This run uses the ASAP7 PDK with modified .lib files. The gates' delay, capacitance and power values were changed, so the results differ from those of the original ASAP7. The other PDK files (.lef, .gds, wire RC) are unchanged.

$ cat config.mk
export PLATFORM = asap7
export DESIGN_NAME = miss_msg_det_mc
export DESIGN_NICKNAME = d
export VERILOG_FILES = /design/src/rtl/miss_msg_det_mc.sv
export SDC_FILE = /design/constraint.sdc
export NUM_CORES = 2
export LEC_CHECK = 0
export BC_NLDM_LIB_FILES = /design/modified/asap7sc7p5t_AO_RVT_FF_nldm_211120.lib /design/modified/asap7sc7p5t_INVBUF_RVT_FF_nldm_220122.lib /design/modified/asap7sc7p5t_OA_RVT_FF_nldm_211120.lib /design/modified/asap7sc7p5t_SIMPLE_RVT_FF_nldm_211120.lib /design/modified/asap7sc7p5t_SEQ_RVT_FF_nldm_220123.lib
export BUFFER_PORTS_ARGS = -buffer_cell BUFx2_ASAP7_75t_R
export CAP_MARGIN = 20
export CORE_UTILIZATION = 63
export CORNER = BC
export CTS_CLUSTER_DIAMETER = 15
export DETAILED_ROUTE_END_ITERATION = 10
export PLACE_DENSITY = 0.83
export SKIP_CTS_REPAIR_TIMING = 1
export SYNTH_ARGS = -nofsm -noshare
export SYNTH_HDL_FRONTEND = slang
export SYNTH_SLANG_ARGS = --single-unit
$ cat constraint.sdc
# times in ps, capacitances in fF
create_clock -name clk -period 850 [get_ports clk]
set_input_delay 42.5 -clock clk [delete_from_list [all_inputs] [get_ports clk]]
set_output_delay 42.5 -clock clk [all_outputs]
set_load 0.5 [all_outputs]
$ cat src/rtl/miss_msg_det_mc.sv
// Multi-channel MoldUDP64 missed-message detector with a gap-report FIFO.
// Optional macro MISS_MSG_DET_MC_LEARN_EN: learn SID/sequence from the first packet per channel.
module miss_msg_det_mc #(
  parameter int unsigned CH_N        = 4,
  parameter int unsigned CH_W        = $clog2(CH_N),
  parameter int unsigned SEQ_NUM_W   = 64,
  parameter int unsigned SID_W       = 80,
  parameter int unsigned ML_W        = 16,
  parameter int unsigned SID_GAP_MAX = 1 << 16,
  parameter int unsigned FIFO_DEPTH  = 4
) (
  input  logic                 clk,
  input  logic                 nreset,
  input  logic                 v_i,
  input  logic [CH_W-1:0]      ch_i,
  input  logic [SID_W-1:0]     sid_i,
  input  logic [SEQ_NUM_W-1:0] seq_num_i,
  input  logic [ML_W-1:0]      msg_cnt_i,
  input  logic                 eos_i,
  output logic                 gap_v_o,
  input  logic                 gap_ready_i,
  output logic [CH_W-1:0]      gap_ch_o,
  output logic                 gap_type_o,
  output logic [SID_W-1:0]     gap_sid_o,
  output logic [SEQ_NUM_W-1:0] gap_seq_start_o,
  output logic [SEQ_NUM_W-1:0] gap_seq_cnt_o,
  output logic [SID_W-1:0]     gap_sid_cnt_o,
  output logic                 ovf_o,
  output logic [15:0]          drop_cnt_o
);

  localparam int unsigned PTR_W = (FIFO_DEPTH > 1) ? $clog2(FIFO_DEPTH) : 1;
  localparam int unsigned CNT_W = $clog2(FIFO_DEPTH + 1);

  typedef struct packed {
    logic [CH_W-1:0]      ch;
    logic                 typ;
    logic [SID_W-1:0]     sid;
    logic [SEQ_NUM_W-1:0] seq_start;
    logic [SEQ_NUM_W-1:0] seq_cnt;
    logic [SID_W-1:0]     sid_cnt;
  } rec_t;

  logic [SID_W-1:0]     r_sid [CH_N];
  logic [SEQ_NUM_W-1:0] r_exp [CH_N];
  logic [CH_N-1:0]      r_eos;
`ifdef MISS_MSG_DET_MC_LEARN_EN
  logic [CH_N-1:0]      r_learned;
`endif

  logic                 w_ch_ok;
  logic [SID_W-1:0]     w_cur_sid;
  logic [SEQ_NUM_W-1:0] w_cur_exp;
  logic                 w_cur_eos;
  logic [SEQ_NUM_W:0]   w_sum;
  logic                 w_carry;
  logic [SEQ_NUM_W-1:0] w_sum_clamp;
  logic [SID_W-1:0]     w_sid_diff;
  logic                 w_upd;
  logic [SID_W-1:0]     w_nxt_sid;
  logic [SEQ_NUM_W-1:0] w_nxt_exp;
  logic                 w_nxt_eos;
  logic                 w_push;
  rec_t                 w_rec;

  assign w_ch_ok     = ({1'b0, ch_i} <= (CH_W+1)'(CH_N - 1));
  assign w_cur_sid   = r_sid[ch_i];
  assign w_cur_exp   = r_exp[ch_i];
  assign w_cur_eos   = r_eos[ch_i];
  assign w_sum       = {1'b0, seq_num_i} + (SEQ_NUM_W+1)'(msg_cnt_i);
  assign w_carry     = w_sum[SEQ_NUM_W];
  // A carried sum pins exp at all-ones and marks the session as ended
  assign w_sum_clamp = w_carry ? '1 : w_sum[SEQ_NUM_W-1:0];
  assign w_sid_diff  = sid_i - w_cur_sid;

  // Per-packet classification for the addressed channel
  always_comb begin
    w_upd     = 1'b0;
    w_nxt_sid = w_cur_sid;
    w_nxt_exp = w_cur_exp;
    w_nxt_eos = w_cur_eos;
    w_push    = 1'b0;
    w_rec     = '0;
    if (v_i && w_ch_ok) begin
`ifdef MISS_MSG_DET_MC_LEARN_EN
      if (!r_learned[ch_i]) begin
        w_upd     = 1'b1;
        w_nxt_sid = sid_i;
        w_nxt_exp = w_sum_clamp;
        w_nxt_eos = eos_i | w_carry;
      end else
`endif
      if (sid_i == w_cur_sid) begin
        if ((seq_num_i >= w_cur_exp) || (w_sum > {1'b0, w_cur_exp})) begin
          w_upd     = 1'b1;
          w_nxt_exp = w_sum_clamp;
          w_nxt_eos = w_cur_eos | eos_i | w_carry;
        end
        if (seq_num_i > w_cur_exp) begin
          w_push          = 1'b1;
          w_rec.ch        = ch_i;
          w_rec.typ       = 1'b0;
          w_rec.sid       = w_cur_sid;
          w_rec.seq_start = w_cur_exp;
          w_rec.seq_cnt   = seq_num_i - w_cur_exp;
        end
      end else if (sid_i > w_cur_sid) begin
        w_upd     = 1'b1;
        w_nxt_sid = sid_i;
        w_nxt_exp = w_sum_clamp;
        w_nxt_eos = 1'b0;
        if ((w_sid_diff < SID_W'(SID_GAP_MAX)) &&
            !((w_sid_diff == SID_W'(1)) && w_cur_eos && (seq_num_i == '0))) begin
          w_push          = 1'b1;
          w_rec.ch        = ch_i;
          w_rec.typ       = 1'b1;
          w_rec.sid       = w_cur_sid;
          w_rec.seq_start = w_cur_exp;
          w_rec.seq_cnt   = seq_num_i;
          w_rec.sid_cnt   = w_sid_diff;
        end
      end
    end
  end

  always_ff @(posedge clk or negedge nreset) begin
    if (!nreset) begin
      for (int i = 0; i < int'(CH_N); i++) begin
        r_sid[i] <= '0;
        r_exp[i] <= '0;
      end
      r_eos <= '0;
`ifdef MISS_MSG_DET_MC_LEARN_EN
      r_learned <= '0;
`endif
    end else if (w_upd) begin
      r_sid[ch_i] <= w_nxt_sid;
      r_exp[ch_i] <= w_nxt_exp;
      r_eos[ch_i] <= w_nxt_eos;
`ifdef MISS_MSG_DET_MC_LEARN_EN
      r_learned[ch_i] <= 1'b1;
`endif
    end
  end

  // Report FIFO
  rec_t             r_mem [FIFO_DEPTH];
  logic [PTR_W-1:0] r_wr_ptr;
  logic [PTR_W-1:0] r_rd_ptr;
  logic [CNT_W-1:0] r_cnt;
  logic             r_ovf;
  logic [15:0]      r_drop_cnt;
  logic             w_full;
  logic             w_pop;
  logic             w_push_ok;
  logic             w_drop;
  rec_t             w_head;

  function automatic logic [PTR_W-1:0] f_inc(input logic [PTR_W-1:0] p);
    return (p == PTR_W'(FIFO_DEPTH - 1)) ? '0 : p + PTR_W'(1);
  endfunction

  assign w_full    = (r_cnt == CNT_W'(FIFO_DEPTH));
  assign w_pop     = (r_cnt != '0) && gap_ready_i;
  // A full FIFO still takes a push when the head leaves in the same cycle
  assign w_push_ok = w_push && (!w_full || w_pop);
  assign w_drop    = w_push && w_full && !w_pop;

  always_ff @(posedge clk or negedge nreset) begin
    if (!nreset) begin
      for (int i = 0; i < int'(FIFO_DEPTH); i++) r_mem[i] <= '0;
      r_wr_ptr   <= '0;
      r_rd_ptr   <= '0;
      r_cnt      <= '0;
      r_ovf      <= 1'b0;
      r_drop_cnt <= '0;
    end else begin
      if (w_push_ok) begin
        r_mem[r_wr_ptr] <= w_rec;
        r_wr_ptr        <= f_inc(r_wr_ptr);
      end
      if (w_pop) r_rd_ptr <= f_inc(r_rd_ptr);
      case ({w_push_ok, w_pop})
        2'b10:   r_cnt <= r_cnt + CNT_W'(1);
        2'b01:   r_cnt <= r_cnt - CNT_W'(1);
        default: r_cnt <= r_cnt;
      endcase
      if (w_drop) begin
        r_ovf <= 1'b1;
        if (r_drop_cnt != 16'hFFFF) r_drop_cnt <= r_drop_cnt + 16'd1;
      end
    end
  end

  assign w_head          = r_mem[r_rd_ptr];
  assign gap_v_o         = (r_cnt != '0);
  assign gap_ch_o        = w_head.ch;
  assign gap_type_o      = w_head.typ;
  assign gap_sid_o       = w_head.sid;
  assign gap_seq_start_o = w_head.seq_start;
  assign gap_seq_cnt_o   = w_head.seq_cnt;
  assign gap_sid_cnt_o   = w_head.sid_cnt;
  assign ovf_o           = r_ovf;
  assign drop_cnt_o      = r_drop_cnt;

endmodule

$ cat asap7_excerpts/config.mk
# Some lines of asap7/config.mk
# A value set with ?= is a default, which the design's own settings replace.
export DONT_USE_CELLS          = *x1p*_ASAP7* *xp*_ASAP7*
export DONT_USE_CELLS          += SDF* ICG*
export PLACE_DENSITY ?= 0.60
export MIN_ROUTING_LAYER       ?= M2
export MIN_CLK_ROUTING_LAYER   ?= M4
export MAX_ROUTING_LAYER       ?= M7
$ cat asap7_excerpts/tech.lef
# Some lines of asap7/lef/asap7_tech_1x_201209.lef
LAYER M1
  TYPE ROUTING ;
  DIRECTION VERTICAL ;
  PITCH 0.036 ;
  WIDTH 0.018 ;
END M1
LAYER M2
  TYPE ROUTING ;
  DIRECTION HORIZONTAL ;
  WIDTH 0.018 ;
  PITCH 0.045 0.036 ;
END M2
LAYER M3
  TYPE ROUTING ;
  DIRECTION VERTICAL ;
  PITCH 0.036 ;
  WIDTH 0.018 ;
END M3
LAYER M4
  TYPE ROUTING ;
  DIRECTION HORIZONTAL ;
  PITCH 0.048 ;
  WIDTH 0.024 ;
END M4
LAYER M5
  TYPE ROUTING ;
  DIRECTION VERTICAL ;
  PITCH 0.048 ;
  WIDTH 0.024 ;
END M5
LAYER M6
  TYPE ROUTING ;
  DIRECTION HORIZONTAL ;
  PITCH 0.064 ;
  WIDTH 0.032 ;
END M6
LAYER M7
  TYPE ROUTING ;
  DIRECTION VERTICAL ;
  PITCH 0.064 ;
  WIDTH 0.032 ;
  TYPE ROUTING ;
  DIRECTION VERTICAL ;
END M7
# Some lines of asap7/lef/asap7sc7p5t_28_R_1x_220121a.lef
SITE asap7sc7p5t
  CLASS CORE ;
  SIZE 0.054 BY 0.270 ;
END asap7sc7p5t
$ cat asap7_excerpts/setRC.tcl
# Some lines of asap7/setRC.tcl
# kohm/um and fF/um, for estimates until the routed wires are extracted.
set_layer_rc -layer M2 -resistance 4.62311E-02 -capacitance 1.84542E-01
set_layer_rc -layer M3 -resistance 3.63251E-02 -capacitance 1.53955E-01
set_layer_rc -layer M4 -resistance 2.03083E-02 -capacitance 1.89434E-01
set_layer_rc -layer M5 -resistance 1.93005E-02 -capacitance 1.71593E-01
set_layer_rc -layer M6 -resistance 1.18619E-02 -capacitance 1.76146E-01
set_layer_rc -layer M7 -resistance 1.25311E-02 -capacitance 1.47030E-01
set_wire_rc -signal -resistance 3.23151E-02 -capacitance 1.73323E-01
set_wire_rc -clock -resistance 5.13971E-02 -capacitance 1.44549E-01
$ cat asap7_excerpts/modified/cells.lib
/* modified .lib (not the original values) */
/* An excerpt, not the whole library; the values are the modified ones that the flow read. Cells:
   for some kinds of gate, the type with the most total area after synthesis. It also covers part of
   the worst setup path after synthesis. Some of that path's arcs have their delay table, with only
   the index points near the path's slews and loads. Of an arc's conditions, only those that set its
   delay on the path are kept. The other tables are samples, cut to their first index points. All
   files have the units and conditions of the first. Other cells, attributes and tables are omitted.
   */
/* /design/modified/asap7sc7p5t_AO_RVT_FF_nldm_211120.lib (modified) */
library (asap7sc7p5t_AO_RVT_FF_nldm_211120) {
  delay_model : table_lookup;
  capacitive_load_unit (1,ff);
  leakage_power_unit : "1pW";
  time_unit : "1ps";
  voltage_unit : "1V";
  input_threshold_pct_fall : 50;
  input_threshold_pct_rise : 50;
  nom_voltage : 0.77;
  output_threshold_pct_fall : 50;
  output_threshold_pct_rise : 50;
  slew_lower_threshold_pct_fall : 10;
  slew_lower_threshold_pct_rise : 10;
  slew_upper_threshold_pct_fall : 90;
  slew_upper_threshold_pct_rise : 90;
  lu_table_template (delay_template_7x7_x1) {
    variable_1 : input_net_transition;
    variable_2 : total_output_net_capacitance;
  }
  power_lut_template (power_template_7x7_x1) {
    variable_1 : input_transition_time;
    variable_2 : total_output_net_capacitance;
  }
  cell (AO21x1_ASAP7_75t_R) {
    area : 0.08748;
    leakage_power () {
      value : 96.7778;
    }
    pin (Y) {
      direction : output;
      function : "(A1 * A2) + (B)";
      timing () {
        related_pin : "B";
        timing_sense : positive_unate;
        timing_type : combinational;
        when : "(!A1 * A2)";
        cell_rise (delay_template_7x7_x1) {
          index_1 ("5, 10");
          index_2 ("0.72, 1.44");
          values ( \
            "8.79155, 10.606", \
            "10.057, 11.8476" \
          );
        }
      }
      internal_power () {
        related_pin : "B";
        when : "(!A1 * !A2)";
        rise_power (power_template_7x7_x1) {
          index_1 ("5, 10, 20");
          index_2 ("0.72, 1.44, 2.88");
          values ( \
            "0.200546, 0.209981, 0.218163", \
            "0.190917, 0.19868, 0.207149", \
            "0.185279, 0.192316, 0.20126" \
          );
        }
      }
    }
    pin (A1) {
      direction : input;
      capacitance : 0.694409;
    }
    pin (A2) {
      direction : input;
      capacitance : 0.710274;
    }
    pin (B) {
      direction : input;
      capacitance : 0.710599;
    }
  }
}
/* /design/modified/asap7sc7p5t_INVBUF_RVT_FF_nldm_220122.lib (modified) */
library (asap7sc7p5t_INVBUF_RVT_FF_nldm_211120) {
  lu_table_template (delay_template_7x7_x1) {
    variable_1 : input_net_transition;
    variable_2 : total_output_net_capacitance;
  }
  power_lut_template (power_template_7x7_x1) {
    variable_1 : input_transition_time;
    variable_2 : total_output_net_capacitance;
  }
  cell (BUFx2_ASAP7_75t_R) {
    area : 0.0729;
    leakage_power () {
      value : 85.239;
    }
    pin (Y) {
      direction : output;
      function : "A";
      internal_power () {
        related_pin : "A";
        rise_power (power_template_7x7_x1) {
          index_1 ("5, 10");
          index_2 ("1.44, 2.88, 5.76");
          values ( \
            "0.36725, 0.38401, 0.401798", \
            "0.356258, 0.370851, 0.387785" \
          );
        }
      }
    }
    pin (A) {
      direction : input;
      capacitance : 0.582812;
    }
  }
  cell (BUFx3_ASAP7_75t_R) {
    area : 0.08748;
    pin (Y) {
      direction : output;
      function : "A";
      timing () {
        related_pin : "A";
        timing_sense : positive_unate;
        timing_type : combinational;
        cell_fall (delay_template_7x7_x1) {
          index_1 ("5, 10, 20, 40");
          index_2 ("5.76, 11.52, 23.04");
          values ( \
            "14.1918, 18.3178, 26.1234", \
            "15.5749, 19.7026, 27.5199", \
            "18.2286, 22.3672, 30.1783", \
            "22.3846, 26.6047, 34.4528" \
          );
        }
      }
    }
    pin (A) {
      direction : input;
      capacitance : 0.700448;
    }
  }
  cell (INVx1_ASAP7_75t_R) {
    area : 0.04374;
    leakage_power () {
      value : 49.9028;
    }
    pin (Y) {
      direction : output;
      function : "!A";
      timing () {
        related_pin : "A";
        timing_sense : negative_unate;
        timing_type : combinational;
        cell_rise (delay_template_7x7_x1) {
          index_1 ("5, 10, 20");
          index_2 ("0.72, 1.44, 2.88");
          values ( \
            "5.81731, 8.02926, 12.3606", \
            "7.47277, 9.91282, 14.2247", \
            "9.81556, 13.0567, 18.164" \
          );
        }
      }
    }
    pin (A) {
      direction : input;
      capacitance : 0.991388;
    }
  }
}
/* /design/modified/asap7sc7p5t_OA_RVT_FF_nldm_211120.lib (modified) */
library (asap7sc7p5t_OA_RVT_FF_nldm_211120) {
  lu_table_template (delay_template_7x7_x1) {
    variable_1 : input_net_transition;
    variable_2 : total_output_net_capacitance;
  }
  cell (OA211x2_ASAP7_75t_R) {
    area : 0.11664;
    pin (Y) {
      direction : output;
      function : "(A1 * B * C) + (A2 * B * C)";
      timing () {
        related_pin : "A1";
        timing_sense : positive_unate;
        timing_type : combinational;
        cell_fall (delay_template_7x7_x1) {
          index_1 ("5, 10, 20");
          index_2 ("2.88, 5.76, 11.52");
          values ( \
            "29.6515, 35.0151, 44.111", \
            "30.892, 36.2514, 45.3598", \
            "33.4154, 38.7602, 47.8568" \
          );
        }
      }
    }
    pin (A1) {
      direction : input;
      capacitance : 0.633164;
    }
    pin (A2) {
      direction : input;
      capacitance : 0.66739;
    }
    pin (B) {
      direction : input;
      capacitance : 0.51131;
    }
    pin (C) {
      direction : input;
      capacitance : 0.523295;
    }
  }
  cell (OA21x2_ASAP7_75t_R) {
    area : 0.10206;
    leakage_power () {
      value : 156.279;
    }
    pin (Y) {
      direction : output;
      function : "(A1 * B) + (A2 * B)";
    }
    pin (A1) {
      direction : input;
      capacitance : 0.723478;
    }
    pin (A2) {
      direction : input;
      capacitance : 0.758733;
    }
    pin (B) {
      direction : input;
      capacitance : 0.744496;
    }
  }
}
/* /design/modified/asap7sc7p5t_SIMPLE_RVT_FF_nldm_211120.lib (modified) */
library (asap7sc7p5t_SIMPLE_RVT_FF_nldm_250407) {
  lu_table_template (delay_template_7x7) {
    variable_1 : input_net_transition;
    variable_2 : total_output_net_capacitance;
  }
  cell (AND4x1_ASAP7_75t_R) {
    area : 0.10206;
    cell_leakage_power : 52.3301;
    leakage_power () {
      value : 52.3301;
    }
    pin (Y) {
      direction : output;
      function : "(A * B * C * D)";
      timing () {
        related_pin : "C";
        timing_sense : positive_unate;
        timing_type : combinational;
        cell_fall (delay_template_7x7) {
          index_1 ("20, 40");
          index_2 ("0.72, 1.44");
          values ( \
            "16.9357, 19.0197", \
            "21.1614, 23.3222" \
          );
        }
      }
    }
    pin (A) {
      direction : input;
      capacitance : 0.723349;
    }
    pin (B) {
      direction : input;
      capacitance : 0.675245;
    }
    pin (C) {
      direction : input;
      capacitance : 0.673322;
    }
    pin (D) {
      direction : input;
      capacitance : 0.693062;
    }
  }
  cell (FAx1_ASAP7_75t_R) {
    area : 0.20412;
    pin (CON) {
      direction : output;
      function : "(!A * !B) + (!A * !CI) + (!B * !CI)";
      timing () {
        related_pin : "CI";
        timing_sense : negative_unate;
        timing_type : combinational;
        when : "(!A * B)";
        cell_rise (delay_template_7x7) {
          index_1 ("20, 40, 80");
          index_2 ("2.88, 5.76, 11.52");
          values ( \
            "28.0299, 42.3156, 70.6414", \
            "34.0623, 48.3546, 76.7309", \
            "44.1937, 60.6008, 89.0532" \
          );
        }
      }
    }
    pin (SN) {
      direction : output;
      function : "(A * B * !CI) + (A * !B * CI) + (!A * B * CI) + (!A * !B * !CI)";
    }
    pin (A) {
      direction : input;
      capacitance : 2.41107;
    }
    pin (B) {
      direction : input;
      capacitance : 2.64554;
    }
    pin (CI) {
      direction : input;
      capacitance : 1.94852;
    }
  }
  cell (MAJx2_ASAP7_75t_R) {
    area : 0.13122;
    cell_leakage_power : 169.45;
    leakage_power () {
      value : 169.45;
    }
    pin (Y) {
      direction : output;
      function : "(A * B) + (A * C) + (B * C)";
    }
    pin (A) {
      direction : input;
      capacitance : 0.778905;
    }
    pin (B) {
      direction : input;
      capacitance : 1.47583;
    }
    pin (C) {
      direction : input;
      capacitance : 1.27093;
    }
  }
  cell (NAND2x1_ASAP7_75t_R) {
    area : 0.08748;
    cell_leakage_power : 56.2276;
    leakage_power () {
      value : 56.2276;
    }
    pin (Y) {
      direction : output;
      function : "(!A) + (!B)";
      timing () {
        related_pin : "A";
        timing_sense : negative_unate;
        timing_type : combinational;
        cell_rise (delay_template_7x7) {
          index_1 ("5, 10");
          index_2 ("0.72, 1.44, 2.88");
          values ( \
            "5.27336, 6.6349, 9.28152", \
            "6.38791, 7.75758, 10.4222" \
          );
        }
      }
    }
    pin (A) {
      direction : input;
      capacitance : 1.15451;
    }
    pin (B) {
      direction : input;
      capacitance : 1.15619;
    }
  }
  cell (NOR2x1_ASAP7_75t_R) {
    area : 0.08748;
    cell_leakage_power : 68.8093;
    leakage_power () {
      value : 68.8093;
    }
    pin (Y) {
      direction : output;
      function : "(!A * !B)";
      timing () {
        related_pin : "B";
        timing_sense : negative_unate;
        timing_type : combinational;
        cell_rise (delay_template_7x7) {
          index_1 ("5, 10, 20, 40");
          index_2 ("2.88, 5.76, 11.52");
          values ( \
            "9.61048, 15.7019, 27.786", \
            "10.8615, 16.9757, 29.0819", \
            "13.4221, 19.5667, 31.6968", \
            "17.1684, 24.6739, 36.995" \
          );
        }
      }
    }
    pin (A) {
      direction : input;
      capacitance : 1.61237;
    }
    pin (B) {
      direction : input;
      capacitance : 1.6342;
    }
  }
  cell (OR3x1_ASAP7_75t_R) {
    area : 0.08748;
    cell_leakage_power : 94.6487;
    leakage_power () {
      value : 94.6487;
    }
    pin (Y) {
      direction : output;
      function : "(A) + (B) + (C)";
      timing () {
        related_pin : "B";
        timing_sense : positive_unate;
        timing_type : combinational;
        cell_fall (delay_template_7x7) {
          index_1 ("5, 10, 20, 40");
          index_2 ("1.44, 2.88, 5.76, 11.52");
          values ( \
            "26.5733, 31.7684, 40.779, 57.4674", \
            "27.8558, 33.0446, 42.0682, 58.7592", \
            "30.5372, 35.7371, 44.7608, 61.4546", \
            "34.9253, 40.2955, 49.4825, 66.27" \
          );
        }
      }
    }
    pin (A) {
      direction : input;
      capacitance : 0.732138;
    }
    pin (B) {
      direction : input;
      capacitance : 0.686769;
    }
    pin (C) {
      direction : input;
      capacitance : 0.72382;
    }
  }
  cell (TIEHIx1_ASAP7_75t_R) {
    area : 0.04374;
    cell_leakage_power : 1.34051;
    leakage_power () {
      value : 1.34051;
    }
    pin (H) {
      direction : output;
      function : "1";
    }
  }
  cell (XNOR2x2_ASAP7_75t_R) {
    area : 0.16038;
    cell_leakage_power : 191.413;
    leakage_power () {
      value : 191.413;
    }
    pin (Y) {
      direction : output;
      function : "(A * B) + (!A * !B)";
      timing () {
        related_pin : "A";
        timing_sense : non_unate;
        timing_type : combinational;
        cell_rise (delay_template_7x7) {
          index_1 ("5, 10");
          index_2 ("1.44, 2.88, 5.76");
          values ( \
            "20.7353, 23.0027, 27.0735", \
            "21.8907, 24.1635, 28.2302" \
          );
        }
      }
    }
    pin (A) {
      direction : input;
      capacitance : 1.53678;
    }
    pin (B) {
      direction : input;
      capacitance : 1.44036;
    }
  }
}
/* /design/modified/asap7sc7p5t_SEQ_RVT_FF_nldm_220123.lib (modified) */
library (asap7sc7p5t_SEQ_RVT_FF_nldm_220123) {
  lu_table_template (delay_template_7x7) {
    variable_1 : input_net_transition;
    variable_2 : total_output_net_capacitance;
  }
  power_lut_template (passive_power_template_7x1) {
    variable_1 : input_transition_time;
  }
  cell (DFFASRHQNx1_ASAP7_75t_R) {
    area : 0.37908;
    leakage_power () {
      value : 181.137;
    }
    pin (QN) {
      direction : output;
      function : "IQN";
      timing () {
        related_pin : "CLK";
        timing_sense : non_unate;
        timing_type : rising_edge;
        cell_rise (delay_template_7x7) {
          index_1 ("5, 10");
          index_2 ("0.72, 1.44");
          values ( \
            "34.7273, 38.0473", \
            "36.1515, 39.4809" \
          );
        }
      }
    }
    pin (CLK) {
      direction : input;
      capacitance : 0.52831;
      internal_power () {
        when : "(!D * !RESETN * !SETN * !QN)";
        rise_power (passive_power_template_7x1) {
          index_1 ("5, 10");
          values ( \
            "0.36795, 0.362626" \
          );
        }
      }
    }
    pin (D) {
      direction : input;
      capacitance : 0.6546;
    }
    pin (RESETN) {
      direction : input;
      capacitance : 0.843054;
    }
    pin (SETN) {
      direction : input;
      capacitance : 1.22268;
    }
    ff (IQN,IQNN) {
      clear : "!SETN";
      clocked_on : "CLK";
      next_state : "!D";
      preset : "!RESETN";
    }
  }
}
The following results are with the modified .lib, not the original.
# The excerpt's cells in the synthesized netlist
# lib_cell count total_area_um2
set synth_cell_usage {}
lappend synth_cell_usage {DFFASRHQNx1 1512 573.169}
lappend synth_cell_usage {AO21x1 1177 102.964}
lappend synth_cell_usage {BUFx2 1028 74.941}
lappend synth_cell_usage {AND4x1 672 68.584}
lappend synth_cell_usage {OA21x2 666 67.972}
lappend synth_cell_usage {NAND2x1 776 67.884}
lappend synth_cell_usage {NOR2x1 764 66.835}
lappend synth_cell_usage {OA211x2 549 64.035}
lappend synth_cell_usage {XNOR2x2 301 48.274}
lappend synth_cell_usage {INVx1 1014 44.352}
lappend synth_cell_usage {MAJx2 167 21.914}
lappend synth_cell_usage {OR3x1 237 20.733}
lappend synth_cell_usage {BUFx3 56 4.899}
lappend synth_cell_usage {FAx1 3 0.612}
lappend synth_cell_usage {TIEHIx1 1 0.044}
lappend synth_cell_usage {{types not in the excerpt (30)} 2887 371.528}
lappend synth_cell_usage {total 11810 1598.741}

# Slew, load and delay along the worst setup path after synthesis
# No wires, ideal clock.
dict set report synth_path_start {
  path_kind {input to register}
  input_arrival_ps 42.5
}
# lib_cell pins edge_in_out in_slew_ps load_cap_fF arc_delay_ps
set synth_arcs {}
lappend synth_arcs {BUFx3 A->Y fall->fall 0.0 5.94 12.9}
lappend synth_arcs {BUFx2 A->Y fall->fall 11.2 11.11 23.9}
lappend synth_arcs {BUFx3 A->Y fall->fall 25.9 7.44 20.7}
lappend synth_arcs {BUFx2 A->Y fall->fall 13.7 9.44 22.9}
lappend synth_arcs {BUFx2 A->Y fall->fall 22.5 7.47 23.1}
lappend synth_arcs {BUFx2 A->Y fall->fall 18.6 10.41 25.2}
lappend synth_arcs {BUFx2 A->Y fall->fall 24.6 7.61 23.7}
lappend synth_arcs {OA211x2 A2->Y fall->fall 18.9 3.06 34.6}
lappend synth_arcs {NOR2x1 B->Y fall->rise 18.1 9.38 26.7}
lappend synth_arcs {NOR2x1 B->Y rise->fall 47.1 3.41 18.6}
lappend synth_arcs {FAx1 CI->CON fall->rise 22.4 4.32 35.9}
lappend synth_arcs {NOR2x1 B->Y rise->fall 62.5 1.35 13.4}
lappend synth_arcs {{(+6 left out)} -- -- -- -- --}
lappend synth_arcs {OA21x2 A2->Y fall->fall 17.8 4.33 29.7}
lappend synth_arcs {OA211x2 A1->Y fall->fall 18.0 4.72 36.3}
lappend synth_arcs {AND4x1 C->Y fall->fall 22.8 0.50 16.9}
lappend synth_arcs {OA211x2 B->Y fall->fall 6.0 0.58 28.5}
lappend synth_arcs {BUFx2 A->Y fall->fall 10.7 6.45 19.0}
lappend synth_arcs {OR3x1 B->Y fall->fall 16.3 4.00 38.2}
lappend synth_arcs {NOR2x1 B->Y fall->rise 30.3 6.56 23.9}
lappend synth_arcs {OA211x2 A2->Y rise->rise 36.2 2.91 34.5}
lappend synth_arcs {BUFx2 A->Y rise->rise 17.8 5.95 19.9}
lappend synth_arcs {BUFx2 A->Y rise->rise 17.8 11.28 26.1}
lappend synth_arcs {AND2x2 A->Y rise->rise 31.2 0.70 18.4}
lappend synth_arcs {AO21x1 B->Y rise->rise 7.1 0.65 9.2}
dict set report synth_path_end {
  arrival_ps 772.4
  t_required_ps 836.2
  setup_slack_ps 63.8
}

The following results are with the modified .lib, not the original.
==> impl_results.md <==
- Outcome: complete, but fails checks
- Violations in the final reports: slew limit, setup timing
- Worst-skew pair later-pin latency: 78 ps
- GPL Wtd Cong: 0.698
- Leakage Power: 1.12 uW
- Wirelength per Cell: 3.34 um
- RSZ-0062 raised after global routing: false
- Number of global-route vias before repair: 110000
- Data arrival at the endpoint of the critical path: 929 ps
- Pins over their slew limit: 146
- Slowest stage delay, CP: 65 ps
- Fraction of the yosys area taken by sequential cells: 35.9%
- Worst setup EP type: register
- Cell accounting for the most synthesized area: DFFASRHQNx1_ASAP7_75t_R
- Number of synthesized register bits: 1512
- Pin count of the biggest net entering global routing: 140
- Overall die area: 2740 um^2
- Peak VDD IR: 5.10 mV
- Starting density of the core: 63.3%
- Area growth syn-to-layout: 7.68%
- Detail Route M4 WL: 10600 um
- Number of I/O port buffers: 411
- CTS buffer count: 83
- Clk pin slew, worst setup/hold paths: 12 ps
- ANT nets after route: 0
- Number of cells in the design after placement: 13600
- Num Clock Sinks: 1512
- Critical path type: primary input to register
- Clock root buffer master: BUFx16f_ASAP7_75t_R
- Y dimension of the die: 52.4 um
- Worst min-delay path class: primary input to async pin
- Required @ worst endpoint: 913 ps
- Post-synthesis instance area: 1600 um^2
- Placeable core region: 2530 um^2
- Maximum level of the CTS H-tree: 3
- Crit path launch type: primary input
- Detailed Place HPWL: 33100 um
- Worst-case setup margin in the final layout: -16.1 ps
- Antenna fix cells: 0
- Die width: 52.4 um
- Peak fanout along the critical path: 70
- Number of endpoints failing setup at the final stage: 33
- Number of fillers in the final layout: 12100
- Total of warnings raised by yosys: 1
- Proportion of register bits with asynchronous set or reset after synthesis: 100%
- Clock tree from TritonCTS: done
- Post-Syn Area per Cell: 0.135 um^2
- Cell row count: 186
- Cell Count, Final, Fillers Out: 13800
- Count of unique library cells instantiated by Yosys: 45
- Tmin final: 866 ps
- Max Clock Skew: 14.9 ps
- Top post-synthesis cells by area: DFFASRHQNx1_ASAP7_75t_R (36%), AO21x1_ASAP7_75t_R (6.4%), AOI21x1_ASAP7_75t_R (5.7%)
- DRC violations left: 0
- Commonest cells after routing, fill and taps aside: DFFASRHQNx1_ASAP7_75t_R (1512), TIEHIx1_ASAP7_75t_R (1512), AO21x1_ASAP7_75t_R (1176), INVx1_ASAP7_75t_R (1010), AOI21x1_ASAP7_75t_R (779)
- Primary flip-flop cell chosen by synthesis mapping: DFFASRHQNx1_ASAP7_75t_R
- Post-Syn Instances: 11800
- DR pass1 iterations: 5
- Routed length on M3: 21200 um
- Final-stage net count: 13300
- Avg Vias per Cell: 9.15
- Overall power consumption: 15900 uW
- Worst slack, placed: -9.78 ps
- Number of buffers on the longest clock path: 3
- Headroom to the max-slew limit: -29.2%
- Share of the cycle needed by the critical path after routing: 102%
- Tightest Pin Transition: 413 ps
- 1st-iter DRT viols: 4073
- Wirelength, routed: 46000 um
- Total global routing track utilization: 19.4%
- Critical path's slowest cell: OR5x1_ASAP7_75t_R
- Final global-route overflow total: 0
- Family of cells with the greatest summed delay on the critical path: simple AND/OR/NAND/NOR gates
- M2 Wirelength: 12200 um
- Wire length of the first global-routing pass: 66400 um
- Max Fclk: 1.15 GHz
- Hold Fails Final Rpt: 0
- Share of the synthesized area in the top cell type: 35.9%
- P per Cell Area: 9240 nW/um^2
- Number of top-level design ports: 476
- Via count: 126000
- Sequence of cells on the critical path: BUFx8 -> BUFx3 -> INVx3 -> BUFx3 -> AOI211x1 -> OR3x1 -> AO211x2 -> OR5x1 -> OR5x1 -> OA222x2 -> OA211x2 -> OR5x1 -> OR5x1 -> OR3x1 -> OR4x1 -> OR4x1 -> OR4x1 -> OA21x2 -> BUFx6f -> BUFx16f -> OR4x1 -> OA21x2
- Critical path buffers and inverters: 6
- Layout cell share with drive strength beyond 1: 29.1%
- Max_cap viols: 0
-- through the flow --
| step | setup TNS, ps | hold WS, ps | cell area, um^2 | utilization (%) |
|---|---|---|---|---|
| floorplan | 0 | 26.6 | 1670 | - |
| global placement | 0 | 35.9 | 1670 | 66.1 |
| detailed placement | -630 | 36.6 | 1670 | 66.1 |
| CTS | 0 | -29.1 | 1720 | 68.0 |
| global route | 0 | 0.0116 | 1720 | 68.1 |
| finish | -246 | 2.91 | 1720 | 68.1 |
-- registers in the layout, indices dropped and copies added (netlist names) --
name / cells
drop_cnt_o: 16
ovf_o: 1
r_cnt: 3
r_eos: 4
r_exp: 256
r_mem: 908
r_rd_ptr: 2
r_sid: 320
r_wr_ptr: 2
-- cell type report --
class                   count  area, um^2  share of cell area, %
tie cells                1576        68.9                   4.00
clock buffers             122        43.3                   2.52
well taps                 560        16.3                  0.949
multi-input cells        8188         900                   52.3
flip-flops and latches   1512         573                   33.3
repair buffers            775        71.4                   4.15
clock inverters            30        3.47                  0.202
inverters                1014        44.5                   2.58
-- per-layer routing --
metal / up-vias / GRT usage (%) / part of all wire, %
M6: 16 / 0.0677 / 0.19
M5: 83 / 4.81 / 4.1
M4: 1473 / 11.8 / 23
M7: - / 0.123 / 0.087
M1: 42500 / - / -
M3: 13700 / 37.2 / 46
M2: 68300 / 42.4 / 27
-- cell usage after synthesis, drive strengths merged (78+ instances only) --
library cell	number
AND4	672
OR2	203
AOI211	80
AO31	244
AO211	105
BUF	1094
DFFASRHQN	1512
OR3	237
OR4	195
OA211	549
OAI21	91
XNOR2	301
AO21	1177
MAJ	167
INV	1014
NAND2	776
AND3	184
AND2	502
OA31	78
NOR2	764
AOI21	779
OA21	666
-- path summary, 6_finish.rpt --
| path | from | end | slack (ps) | depth (start not counted) |
|---|---|---|---|---|
| worst max register to register | r_sid[1] | r_mem[405] | 6 | 23 |
| max in group asynchronous | nreset | r_exp[83] | 581 | 5 |
| worst min register to register | r_exp[126] | r_exp[126] | 37 | 1 |
| worst max-delay path | ch_i[1] | r_mem[405] | -16 | 22 |
| min in group clk | sid_i[34] | r_sid[114] | 4 | 3 |
| worst min-delay path | nreset | r_mem[975] | 3 | 3 |
-- tightest hold or removal path: stages --
cell,delay [ps]
BUFx2_ASAP7_75t_R,9
BUFx8_ASAP7_75t_R,14
BUFx3_ASAP7_75t_R,37
-- report_power, final --
group          internal (uW)  switching (uW)  total [uW]
Clock                   2500            1070        3570
Sequential              3350             469        3810
Combinational           4640            3890        8530
Total                  10500            5430       15900
-- cells by family (layout without fill, tap and decap cells) --
| group | Yosys count | in the layout | synth area share, % |
|---|---|---|---|
| AND/OR/NAND/NOR | 3714 | 3714 | 21.7 |
| adder cells (fa/ha/maj) | 170 | 170 | 1.41 |
| XOR/XNOR | 358 | 358 | 3.59 |
| buffers and inverters | 2108 | 1941 | 7.88 |
| flip-flops | 1512 | 1512 | 35.9 |
| AO/OA/AOI/OAI | 3946 | 3946 | 29.6 |
| other | 2 | 1576 | 0.00547 |
Power figures use the tool's default switching activity.
